===== src/rtl/alu_serial_driver.sv =====
// alu_serial_driver: drives one combinational 1-bit ALU slice through all WIDTH
// bit positions, LSB first. Requests arrive on a valid/ready handshake. The
// assembled word and its flags are returned on a second valid/ready handshake.
//
// state | meaning
// IDLE  | ready for a request; slice drive outputs held at 0
// PASS1 | one bit per cycle: the requested op (slt runs its subtract here)
// PASS2 | slt only: second sweep, Less fed with the sign captured in PASS1
// DONE  | response held until resp_ready
module alu_serial_driver #(
    parameter int WIDTH = 8,
    parameter int CNT_W = $clog2(WIDTH)
) (
    input  logic             clk,
    input  logic             rst_n,
    input  logic             req_valid,
    output logic             req_ready,
    input  logic [2:0]       req_op,
    input  logic [WIDTH-1:0] req_a,
    input  logic [WIDTH-1:0] req_b,
    output logic             resp_valid,
    input  logic             resp_ready,
    output logic [WIDTH-1:0] resp_result,
    output logic             resp_zero,
    output logic             resp_carry,
    output logic             resp_overflow,
    output logic             slice_a,
    output logic             slice_b,
    output logic             slice_binvert,
    output logic             slice_carryin,
    output logic [2:0]       slice_operation,
    output logic             slice_less,
    input  logic             slice_result,
    input  logic             slice_carryout,
    input  logic             slice_set,
    input  logic             slice_overflow
);

    typedef enum logic [1:0] {S_IDLE, S_PASS1, S_PASS2, S_DONE} state_t;

    localparam logic [CNT_W-1:0] LAST_IDX = CNT_W'(WIDTH - 1);
    localparam logic [2:0]       OP_SUB   = 3'b110;
    localparam logic [2:0]       OP_SLT   = 3'b111;

    state_t             r_state;
    state_t             w_state_nxt;
    logic [WIDTH-1:0]   r_a;
    logic [WIDTH-1:0]   r_b;
    logic [2:0]         r_op;
    logic [CNT_W-1:0]   r_idx;
    logic               r_carry;
    logic               r_set;
    logic [WIDTH-1:0]   r_result;
    logic               r_resp_carry;
    logic               r_resp_overflow;

    logic               w_accept;
    logic               w_last;
    logic               w_binv;

    assign w_accept = req_valid && (r_state == S_IDLE);
    assign w_last   = (r_idx == LAST_IDX);
    // sub and slt both subtract, so B is inverted and the carry chain seeded with 1
    assign w_binv   = (r_op[2:1] == 2'b11);

    // State register
    always_ff @(posedge clk or negedge rst_n) begin
        if (!rst_n) begin
            r_state <= S_IDLE;
        end else begin
            r_state <= w_state_nxt;
        end
    end

    // Next-state decode
    always_comb begin
        w_state_nxt = r_state;
        case (r_state)
            S_IDLE:  if (w_accept) w_state_nxt = S_PASS1;
            S_PASS1: if (w_last) w_state_nxt = (r_op == OP_SLT) ? S_PASS2 : S_DONE;
            S_PASS2: if (w_last) w_state_nxt = S_DONE;
            S_DONE:  if (resp_ready) w_state_nxt = S_IDLE;
            default: w_state_nxt = S_IDLE;
        endcase
    end

    // Operand latch, bit index, carry chain and result assembly
    always_ff @(posedge clk or negedge rst_n) begin
        if (!rst_n) begin
            r_a             <= '0;
            r_b             <= '0;
            r_op            <= '0;
            r_idx           <= '0;
            r_carry         <= 1'b0;
            r_set           <= 1'b0;
            r_result        <= '0;
            r_resp_carry    <= 1'b0;
            r_resp_overflow <= 1'b0;
        end else begin
            case (r_state)
                S_IDLE: begin
                    if (w_accept) begin
                        r_a     <= req_a;
                        r_b     <= req_b;
                        r_op    <= req_op;
                        r_idx   <= '0;
                        r_carry <= (req_op[2:1] == 2'b11);
                    end
                end
                S_PASS1: begin
                    r_result[r_idx] <= slice_result;
                    if (w_last) begin
                        r_resp_carry    <= slice_carryout;
                        r_resp_overflow <= slice_overflow;
                        r_set           <= slice_set;
                        r_idx           <= '0;
                        // PASS2 restarts the subtract chain; ignored when going to DONE
                        r_carry         <= 1'b1;
                    end else begin
                        r_idx   <= r_idx + 1'b1;
                        r_carry <= slice_carryout;
                    end
                end
                S_PASS2: begin
                    r_result[r_idx] <= slice_result;
                    r_carry         <= slice_carryout;
                    r_idx           <= w_last ? '0 : r_idx + 1'b1;
                end
                default: ;
            endcase
        end
    end

    // Slice drive and handshake outputs; everything not in use is held at 0
    always_comb begin
        req_ready       = 1'b0;
        resp_valid      = 1'b0;
        resp_result     = '0;
        resp_zero       = 1'b0;
        resp_carry      = 1'b0;
        resp_overflow   = 1'b0;
        slice_a         = 1'b0;
        slice_b         = 1'b0;
        slice_binvert   = 1'b0;
        slice_carryin   = 1'b0;
        slice_operation = 3'b000;
        slice_less      = 1'b0;
        case (r_state)
            S_IDLE: req_ready = 1'b1;
            S_PASS1: begin
                slice_a         = r_a[r_idx];
                slice_b         = r_b[r_idx];
                slice_binvert   = w_binv;
                slice_carryin   = r_carry;
                slice_operation = (r_op == OP_SLT) ? OP_SUB : r_op;
            end
            S_PASS2: begin
                slice_a         = r_a[r_idx];
                slice_b         = r_b[r_idx];
                slice_binvert   = 1'b1;
                slice_carryin   = r_carry;
                slice_operation = OP_SLT;
                slice_less      = (r_idx == '0) ? r_set : 1'b0;
            end
            S_DONE: begin
                resp_valid    = 1'b1;
                resp_result   = r_result;
                resp_zero     = (r_result == '0);
                resp_carry    = r_resp_carry;
                resp_overflow = r_resp_overflow;
            end
            default: ;
        endcase
    end

endmodule


===== config.mk =====
export PLATFORM = asap7
export DESIGN_NAME = alu_serial_driver
export DESIGN_NICKNAME = d
export VERILOG_FILES = /design/src/rtl/alu_serial_driver.sv
export SDC_FILE = /design/constraint.sdc
export NUM_CORES = 1
export LEC_CHECK = 0
export BUFFER_PORTS_ARGS = -buffer_cell BUFx2_ASAP7_75t_R
export CAP_MARGIN = 40
export CORE_ASPECT_RATIO = 1.4
export CORE_MARGIN = 2
export CORE_UTILIZATION = 50
export CORNER = BC
export DETAILED_ROUTE_END_ITERATION = 6
export HOLD_SLACK_MARGIN = 8.0
export PLACE_DENSITY = 0.79
export SYNTH_ARGS = -nofsm -noshare
export SYNTH_HDL_FRONTEND = slang
export SYNTH_SLANG_ARGS = --single-unit

===== constraint.sdc =====
# times in ps, capacitances in fF
create_clock -name clk -period 175 [get_ports clk]
set_input_delay 26.25 -clock clk [delete_from_list [all_inputs] [get_ports clk]]
set_output_delay 26.25 -clock clk [all_outputs]
set_load 5 [all_outputs]

Word-level counts from Yosys, hierarchy flattened
Cells that the tools add are included.
{"block": "classes", "n_reduce_logical": 13, "mux": 33, "n_eq_ne": 11, "add_sub_neg": 1, "order_cmp": 2}
{"operator": "two-way mux 1 bit", "count": 16}
{"operator": "case mux 3 bit (2 select lines)", "count": 2}
{"operator": "two-way mux 3 bit", "count": 3}
{"operator": "bitwise mux 8 bit", "count": 1}
{"operator": "== test 2 bit (second input constant)", "count": 4}
{"operator": "zero test 8 bit", "count": 1}
{"operator": "two-way mux 2 bit", "count": 4}
{"operator": "two-way mux 8 bit", "count": 1}
{"operator": "inequality test 2 bit (second input constant)", "count": 4}
{"operator": "case mux 2 bit (4 select lines)", "count": 1}
{"operator": "AND reduction 2 bit", "count": 4}
{"operator": "binary-select mux 1 bit (select 3 bit)", "count": 2}
{"operator": "== test 3 bit (second input constant)", "count": 2}
{"operator": "less-than comparator 3 x 4 -> 1 bit (second input constant)", "count": 1}
{"operator": "AND reduction 4 bit", "count": 1}
{"operator": "adder 3 x 1 -> 3 bit (second input constant)", "count": 1}
{"operator": "demux 1 bit (select 3 bit)", "count": 1}
{"operator": "greater-or-equal comparator 3 x 1 -> 1 bit (second input constant)", "count": 1}
{"operator": "zero test 3 bit", "count": 1}
{"operator": "case mux 1 bit (3 select lines)", "count": 1}
{"operator": "nonzero test 3 bit", "count": 1}
{"operator": "== test 2 x 1 -> 1 bit (second input constant)", "count": 1}
{"operator": "logical AND 1 bit", "count": 2}
{"operator": "zero test 2 bit", "count": 1}
{"operator": "3 further kinds", "count": 3}
{"block": "totals", "input_bits": 27, "output_inout_bits": 21, "word_cells": 70, "register_bits": 36}

Logic depth before layout (Yosys ltp)
Gate-level depths: netlist (run 1).
{"block": "logic_depth", "ltp_word": 5, "depth_mapped": 6, "ltp_nobuf": 4}

Least setup slack after synthesis (run 1)
No wires, ideal clock.
{"block": "synth_timing", "kind": "reg2out", "from": "register r_state[1]", "to": "output port resp_zero", "path_buffers": 1, "required_time_ps": 148.8, "t_arrival_ps": 161.8, "path_stages_with_launch": 6, "path_slack_ps": -13.0, "path_cell_list": "DFFASRHQNx1 BUFx3 OR2x2 INVx2 AND5x1 AND5x1"}
{"block": "synth_between", "elab_chain_len": 2}
{"item": "from (decl)", "line_no": "45", "text": "state_t r_state;"}
{"item": "from (signal assigned)", "line_no": "71", "text": "r_state <= w_state_nxt;"}
{"item": "== test 2 bit", "line_no": "148", "text": "case (r_state)"}
{"item": "two-way mux 1 bit", "line_no": "148"}
{"item": "to (decl)", "line_no": "24", "text": "output logic resp_zero,"}
Every way passes these cells.

Final worst setup path (run 1)
{"block": "layout_timing", "from": "register r_idx[1]", "to": "output port slice_a"}
{"block": "layout_between", "elab_chain_len": 3}
{"item": "from (decl)", "line_no": "50", "text": "logic [CNT_W-1:0] r_idx;"}
{"item": "from (signal assigned)", "line_no": "120", "text": "r_idx <= r_idx + 1'b1;"}
{"item": "from (signal assigned)", "line_no": "127", "text": "r_idx <= w_last ? '0 : r_idx + 1'b1;"}
{"item": "binary-select mux 1 bit (select 3 bit)", "line_no": "151, 158"}
{"item": "two-way mux 1 bit (not written as such)", "line_no": "151, 158"}
{"item": "two-way mux 1 bit"}
{"item": "to (decl)", "line_no": "27", "text": "output logic slice_a,"}
Every way passes these cells. The select of a mux whose other input is x is not followed.

==> flow_summary.toml, run 1 <==
[floorplanning]
start_util = 0.527
die-area_um2 = 136
placementRows = 32
coreArea_um2 = 55.1
die_y_um = 13.0
io_pins = 48
die_w_um = 10.4

[cts]
cts.htree.levels = 2
clock_latency_ps = 38
root_buffer = "BUFx2"
cts_tree = "built"
clk_pin_slew_worst_paths_ps = 23
cts_buffer_depth = 2
clock_sinks = 36
cts_made_buffers = 5

[logic_synthesis]
yosysSeqAreaShare = 0.470
yosys-top-cells-count = "DFFASRHQNx1, NOR2x1, AO21x1, NAND2x1, INVx1"
async_flop_share = 1.00
synthTopCellsByArea = "DFFASRHQNx1, NOR2x1, AO21x1, NAND2x1, AND2x2"
synth_top_area_cell = "DFFASRHQNx1"
synth-seq-cells = 36
yosysWarnings = 1
avgSynthCellArea_um2 = 0.139
synth_area_um2 = 29.0
syn_inst = 209
yosysTopAreaCellShare = 0.470
ys_dominant_reg_cell = "DFFASRHQNx1"
synth.most_common_cell = "DFFASRHQNx1"
synthDistinctLibCells = 27

[detailed_routing]
routed_wl_um = 665
drt_iter0_markers = 18
vias = 2352
drc = 0
wire_per_inst_um = 1.63
firstDrtPassIters = 4
via_per_inst = 5.76
postRouteAntennaNets = 0

[grt]
grt_pass1_vias = 2181
gr-total-overflow = 0
grt_max_degree = 37
grt.total_usage = 0.0568
grt_pass1_wl_um = 1000

[placement]
place_inst = 360
port-buffer-count = 47
hpwlAfterDp_um = 460
place_congestion = 0.527

[sta]
relSlewSlack = 0.650
grt_setup_unrepaired = "yes"
drv_slew = 0
max_freq_ghz = 4.56
final.setup.tns_ps = -386
clock_skew_ps = 2.87
setup_viol = 30
layout_setup_ws_ps = -44.5
fin_crit_sh = 1.25
tightest_slew_ps = 112
fin_crit_ps = 219
hold_viol_final = 0

[layout]
synthToLayoutAreaGrowth_pct = 49.1
num_antenna_cells = 0
n_fill_cell = 259
drive_gt1_frac = 0.488
stdcell_count = 408
nets = 370
final_util = 0.786

[worst_setup_path]
worst_path_max_delay_cell = "DFFASRHQNx1"
cp_common_cell = "BUFx3"
endpoint_kind = "output pin"
cp.required_ps = 149
crit_path_start_kind = "flip-flop"
worst-setup-path-type = "reg -> out"
cp_cell_sequence = "BUFx6f -> BUFx3 -> NAND2x1 -> AO21x1 -> AND4x1 -> BUFx3"
cp_max_fo = 8
crit_arrival_ps = 193
critical-path-max-stage-delay_ps = 50

[worst_hold_path]
hold_class = "in -> reg"

[power]
power.share.clock = 0.071
vdd_drop_max_mv = 11.6
internal_power_uw = 1470
p_sw_uw = 997
power_uw = 2470
p_seq_frac = 0.279
combPwrFrac = 0.650
power.leakage_uw = 0.0248
powerDensity_mw_per_mm2 = 57000
switching_share = 0.404

[status]
violations = "setup timing"
status = "finished, violations left"

[job]
cap_viol_max_count = 0
[final timing paths]
path | from | endpoint | slack (ps) | cells past startpoint
setup / recovery | r_idx[1] | slice_a | -44 | 6
hold / removal | req_a[6] | r_a[6] | 10 | 3
setup reg to reg | r_state[1] | r_result[4] | -13 | 7
hold reg to reg | r_a[5] | r_a[5] | 48 | 2
max in group asynchronous | rst_n | r_b[4] | 136 | 2
min in group asynchronous | rst_n | r_op[2] | 15 | 2
[state kept, by name (all words and copies together), names as in the netlist]
| name | flops |
|---|---|
| r_a | 8 |
| r_b | 8 |
| r_set | 1 |
| r_resp_carry | 1 |
| r_carry | 1 |
| r_op | 3 |
| r_idx | 3 |
| r_state | 2 |
| r_result | 8 |
| r_resp_overflow | 1 |
[layout by cell type (no fill, tap or decap)]
cell type and instances:
AND2x2 10, NOR2x1 22, DFFASRHQNx1 36, BUFx12f 1, BUFx4f 1, XOR2x2 1
AND4x1 2, AO21x2 1, AOI21x1 3, NAND2x2 3, BUFx3 30, NOR2x2 6
BUFx6f 23, OR2x2 4, AO21x1 26, OR3x1 10, OA211x2 8, BUFx8 1
INVx3 2, INVx1 11, OR5x1 1, AND2x4 2, AND3x1 3, BUFx2 56
OR4x1 2, INVx2 1, OA21x2 9, XNOR2x2 1, TIEHIx1 36, NAND2x1 18
INVx5 1, AND3x2 1, OR3x2 2, OAI21x1 6, AND3x4 1, AND5x2 2
BUFx4 1
[kinds of logic after synthesis]
family          after synthesis  share of synthesized area
xor+xnor                      2                     0.0110
simple gates                 89                      0.274
other cells                   1                    0.00151
flops                        36                      0.470
compound gates               53                      0.182
buf+inv                      28                     0.0618
[layout make-up]
cell class	count	area, um2	area share
Inverter	15	0.787	0.0182
Sequential cell	36	13.6	0.315
Clock buffer	8	0.685	0.0158
Multi-Input combinational cell	144	14.7	0.339
Timing Repair Buffer	105	10.0	0.232
Tap cell	64	1.87	0.0431
Tie cell	36	1.57	0.0364
[timing repair]
item	CTS	global route
hold endpoints to repair	24	6
setup buffers	11	4
gates resized for setup	48	29
pin swaps	20	8
hold buffers	19	3
gates cloned	1	2
setup endpoints to repair	23	38
[power groups by stage]
stage               clock (uW)  combinational [uW]  sequential (uW)
floorplan                    0                1030              662
global placement             0                1260              681
detailed placement           0                1280              683
CTS                        176                1490              679
global route               183                1660              698
finish                     175                1600              688
[critical path, delay by kind of cell, from the launching register on]
kind            cells  cell delay [ps]
buf+inv             3               52
flops               1               50
simple gates        2               36
compound gates      1               15
[per-layer routing]
| layer | vias up | wire [um] | track usage |
|---|---|---|---|
| M1 | 924 | - | - |
| M2 | 1257 | 228 | 0.107 |
| M3 | 145 | 361 | 0.125 |
| M4 | 26 | 54 | 0.0250 |
| M5 | 0 | 21 | 0.0184 |
| M6 | 0 | 0 | 0 |
| M7 | - | 0 | 0 |
[through the flow]
stage               worst slack (ps)  area [um2]  hold slack, ps
global placement               -5.09        36.8            40.9
floorplan                     -0.882        30.8            9.35
finish                         -44.5        43.3            10.4
detailed placement             -7.17        36.8            41.2
global route                   -50.1        43.3            8.92
CTS                            -42.0        41.4            8.05
Power figures use the tool's default switching activity.
==> run 2: changes to the inputs <==
==> constraint.sdc (replaced) <==
# times in ps, capacitances in fF
create_clock -name clk -period 175 [get_ports clk]
set_input_delay 8.75 -clock clk [delete_from_list [all_inputs] [get_ports clk]]
set_output_delay 8.75 -clock clk [all_outputs]
set_load 5 [all_outputs]
==> run 2 against run 1 <==
Compared with the run above:
- the flow still finishes with violations (setup timing)
- cell count rose by 9.6%
- global-route usage rose by 0.86 points
- fmax rose by 5.9%
- critical path type unchanged
- routed wire length rose by 13%
- hold slack got worse by 1.8 ps
- first-iteration DRC count rose to 2.9 times the previous value
- total power rose by 0.56%
==> flow_summary.toml, run 2 (synthesized netlist as in run 1, its figures left out) <==
[status]
status = "finished, violations left"
violations = "setup timing"

[floorplanning]
coreArea_um2 = 55.1
io_pins = 48
placementRows = 32
die_w_um = 10.4
start_util = 0.527
die-area_um2 = 136
die_y_um = 13.0

[sta]
max_freq_ghz = 4.82
final.setup.tns_ps = -317
layout_setup_ws_ps = -32.3
grt_setup_unrepaired = "yes"
clock_skew_ps = 3.57
hold_viol_final = 0
fin_hold_ws_ps = 8.55
drv_slew = 0
fin_crit_ps = 207
tightest_slew_ps = 119
fin_crit_sh = 1.18
relSlewSlack = 0.627
setup_viol = 20

[power]
power.leakage_uw = 0.0248
vdd_drop_max_mv = 15.0
powerDensity_mw_per_mm2 = 55500
power.share.clock = 0.099
switching_share = 0.398
internal_power_uw = 1490
power_uw = 2480
p_seq_frac = 0.273
p_sw_uw = 986
combPwrFrac = 0.628

[layout]
reg_top3 = "r_a x8, r_b x8, r_result x8"
drive_gt1_frac = 0.514
synthToLayoutAreaGrowth_pct = 53.9
stdcell_area_um2 = 44.7
seq_area_um2 = 13.6
n_fill_cell = 226
nets = 409
num_antenna_cells = 0
multi_input_area_um2 = 14.0
layout_commonest_cell = "BUFx2"
final_cell_mix = "BUFx2, DFFASRHQNx1, TIEHIx1, NOR2x1, AO21x1"

[detailed_routing]
via_per_inst = 5.77
drc = 0
wire_per_inst_um = 1.69
vias = 2578
routed_wl_um = 754
drt_iter0_markers = 52
postRouteAntennaNets = 0
firstDrtPassIters = 3

[placement]
hpwlAfterDp_um = 471
port-buffer-count = 47
place_area_um2 = 36.1
pre_cts_ws_ps = 5.36
place_congestion = 0.513

[worst_setup_path]
crit_path_start_kind = "flip-flop"
critical-path-max-stage-delay_ps = 55
worst_path_max_delay_cell = "DFFASRHQNx1"
endpoint_kind = "output pin"
cp_max_fo = 9
worst-setup-path-type = "reg -> out"
rrSetupSlack_ps = -21
cp.required_ps = 166
crit_arrival_ps = 199
cp_cell_sequence = "BUFx6f -> NAND2x1 -> OA211x2 -> OR3x1 -> AND4x1 -> BUFx3"
r2r_end = "r_result[2]"
rr_startpoint = "r_state[0]"
reg2regPathDepth = 8

[grt]
grt_max_degree = 37
grt.total_usage = 0.0654
grt_pass1_wl_um = 1160
grt_pass1_vias = 2410
gr-total-overflow = 0

[cts]
clk_pin_slew_worst_paths_ps = 25
cts_made_buffers = 5
cts_tree = "built"
clock_latency_ps = 39
cts_buffer_depth = 2
root_buffer = "BUFx2"
clock_sinks = 36
cts.htree.levels = 2

[worst_hold_path]
hold_class = "in -> async"

[job]
cap_viol_max_count = 0
==> run 2: repair_timing <==
| item | CTS | global route |
|---|---|---|
| setup buffers | 8 | 8 |
| hold buffers | 68 | 0 |
| setup endpoints to repair | 20 | 34 |
| pin swaps | 11 | 6 |
| endpoints found under the hold margin | 70 | 0 |
| resized for setup | 32 | 9 |
==> run 2: how the worst max path moves through the flow <==
stage | startpoint | end | slack, ps | cells after the start
final | r_idx[0] | slice_a | -32 | 6
after detailed placement | r_state[1] | r_result[5] | 5 | 5
after floorplan | r_state[1] | resp_zero | 4 | 5
after global placement | r_idx[0] | slice_a | 7 | 6
after CTS | r_state[0] | resp_zero | -34 | 5
after global routing | r_idx[0] | slice_a | -39 | 6
==> run 2: stage by stage <==
stage          cells  utilization
3_5_place_dp     356        0.656
4_1_cts          440        0.796
3_3_place_gp     356        0.656
5_1_grt          447        0.812
2_1_floorplan    244            -
6_report         447        0.812
==> run 2: final cells by class <==
class                      instances  share of cell area
clock buffer                       8              0.0225
tap                               64              0.0418
timing repair buffer             144               0.266
tie                               36              0.0352
sequential                        36               0.305
inverter                          15              0.0170
multi-input combinational        144               0.313
==> run 2: power groups by stage <==
| stage | clock network (uW) | logic (uW) | registers (uW) |
|---|---|---|---|
| 4_1_cts | 246 | 1490 | 673 |
| 6_report | 246 | 1560 | 676 |
| 5_1_grt | 255 | 1610 | 685 |
| 3_3_place_gp | 0 | 1220 | 683 |
| 3_5_place_dp | 0 | 1230 | 685 |
| 2_1_floorplan | 0 | 1020 | 658 |
==> run 2: metal layers <==
| metal | vias up | routed length, um | global-route usage |
|---|---|---|---|
| M2 | 1393 | 240 | 0.118 |
| M7 | - | 0 | 0 |
| M5 | 0 | 31 | 0.0230 |
| M1 | 1002 | - | - |
| M6 | 0 | 0 | 0 |
| M3 | 154 | 414 | 0.149 |
| M4 | 29 | 67 | 0.0256 |
==> run 2: worst max-delay path, delay by kind of cell (launching register included) <==
family                 cells  cell delay (ps)
flip-flops                 1               55
AO/OA/AOI/OAI              1               27
buffers and inverters      2               37
AND/OR/NAND/NOR            3               39
==> run 3: changes to the inputs <==
--- a/config.mk
+++ b/config.mk
@@ -13,7 +13,7 @@
 export CORNER = BC
 export DETAILED_ROUTE_END_ITERATION = 6
 export HOLD_SLACK_MARGIN = 8.0
-export PLACE_DENSITY = 0.79
+export PLACE_DENSITY = 0.75
 export SYNTH_ARGS = -nofsm -noshare
 export SYNTH_HDL_FRONTEND = slang
 export SYNTH_SLANG_ARGS = --single-unit
==> run 3 against run 2 <==
Compared with the run above:
- the flow still finishes with violations (setup timing)
- via count up 0.31%
- die area unchanged
- hold slack better by 1.8 ps
- highest routed layer unchanged
- cell area about the same
- largest power group unchanged
==> flow_summary.toml, run 3 (synthesized netlist as in run 1, its figures left out) <==
[grt]
grt_max_degree = 37
grt_pass1_vias = 2431
grt.total_usage = 0.0650
grt_pass1_wl_um = 1150
gr-total-overflow = 0

[layout]
stdcell_count = 449
synthToLayoutAreaGrowth_pct = 54.1
reg_top3 = "r_a x8, r_b x8, r_result x8"
n_fill_cell = 244
layout_commonest_cell = "BUFx2"
final_cell_mix = "BUFx2, DFFASRHQNx1, TIEHIx1, NOR2x1, BUFx3"
nets = 412
final_util = 0.813
num_antenna_cells = 0
drive_gt1_frac = 0.522

[detailed_routing]
routed_wl_um = 730
via_per_inst = 5.76
routed-wl-m4_um = 70
drt_iter0_markers = 62
drc = 0
wl_m3_um = 388
postRouteAntennaNets = 0
top_layer = "M5"
vias = 2586
firstDrtPassIters = 4
wirelength_m2_um = 245
wire_per_inst_um = 1.63

[sta]
setup_viol = 17
fin_crit_ps = 208
max_freq_ghz = 4.82
tightest_slew_ps = 115
drv_slew = 0
layout_setup_ws_ps = -32.6
hold_viol_final = 0
fin_crit_sh = 1.19
relSlewSlack = 0.641
clock_skew_ps = 3.88
fin_hold_ws_ps = 10.3
grt_setup_unrepaired = "yes"

[floorplanning]
die_y_um = 13.0
placementRows = 32
die-area_um2 = 136
io_pins = 48
start_util = 0.527
coreArea_um2 = 55.1
die_w_um = 10.4

[worst_setup_path]
endpoint_kind = "output pin"
rr_startpoint = "r_state[0]"
worst-setup-path-type = "reg -> out"
rrSetupSlack_ps = -13
reg2regPathDepth = 7
crit_arrival_ps = 199
crit_path_start_kind = "flip-flop"
r2r_end = "r_result[5]"
cp.required_ps = 166
cp_max_fo = 6

[cts]
clock_sinks = 36
clock_latency_ps = 39
root_buffer = "BUFx2"
cts_made_buffers = 5
cts_buffer_depth = 2
clk_pin_slew_worst_paths_ps = 25
cts.htree.levels = 2
cts_tree = "built"

[placement]
place_congestion = 0.530
port-buffer-count = 47
hpwlAfterDp_um = 456
place_inst = 355

[power]
power.leakage_uw = 0.0246
powerDensity_mw_per_mm2 = 53700
switching_share = 0.404
internal_power_uw = 1430
p_seq_frac = 0.281
power_uw = 2400
p_sw_uw = 971
vdd_drop_max_mv = 10.4
power.share.clock = 0.078
combPwrFrac = 0.641

[worst_hold_path]
hold_class = "in -> async"

[status]
violations = "setup timing"
status = "finished, violations left"

[job]
cap_viol_max_count = 0
[run 3: timing repair]
action | CTS | global route
cloned | 0 | 2
endpoints found under the hold margin | 69 | 0
setup buffers | 11 | 9
endpoints found under the setup margin | 12 | 39
pin swaps | 15 | 11
hold buffers | 67 | 0
resized for setup | 35 | 14
[run 3: per-layer routing]
| layer | global-route usage | vias to the layer above |
|---|---|---|
| M7 | 0 | - |
| M6 | 0 | 0 |
| M2 | 0.125 | 1380 |
| M4 | 0.0233 | 26 |
| M3 | 0.146 | 173 |
| M1 | - | 1007 |
| M5 | 0.0205 | 0 |
[run 3: per-stage QoR]
| step | worst slack, ps | setup TNS [ps] | instance area (um2) |
|---|---|---|---|
| finish | -32.6 | -233 | 44.7 |
| detailed placement | 1.58 | 0 | 36.0 |
| CTS | -28.8 | -135 | 43.7 |
| global route | -38.4 | -323 | 44.7 |
| floorplan | 4.49 | 0 | 30.6 |
| global placement | 3.68 | 0 | 36.0 |
[run 3: final cells by class]
cell class / count / area [um2] / share of cell area
timing repair buffer: 147 / 12.2 / 0.273
inverter: 15 / 0.787 / 0.0176
clock buffer: 7 / 0.714 / 0.0160
tie: 36 / 1.57 / 0.0352
multi-input combinational: 144 / 13.9 / 0.311
sequential: 36 / 13.6 / 0.305
tap: 64 / 1.87 / 0.0417
[run 3: power by group through the flow]
stage          clock (uW)  combinational [uW]  sequential (uW)
2_1_floorplan           0                1020              658
3_3_place_gp            0                1220              688
3_5_place_dp            0                1230              686
4_1_cts               188                1450              672
5_1_grt               196                1590              683
6_report              187                1540              674
[run 3: worst max path at each step]
stage,from,end,slack [ps],cells past startpoint
after global placement,r_idx[0],r_set,4,4
after global routing,r_idx[0],slice_a,-38,6
after CTS,r_idx[1],slice_a,-29,6
final,r_idx[0],slice_a,-33,6
after floorplan,r_state[1],resp_zero,4,5
after detailed placement,r_idx[0],r_resp_overflow,2,4
[run 3: worst max-delay path: stages, from the launching register on]
cell and delay, ps:
DFFASRHQNx1 54, BUFx3 22, NAND2x1 6, OA211x2 25, OR3x1 21, AND4x1 13, BUFx3 17
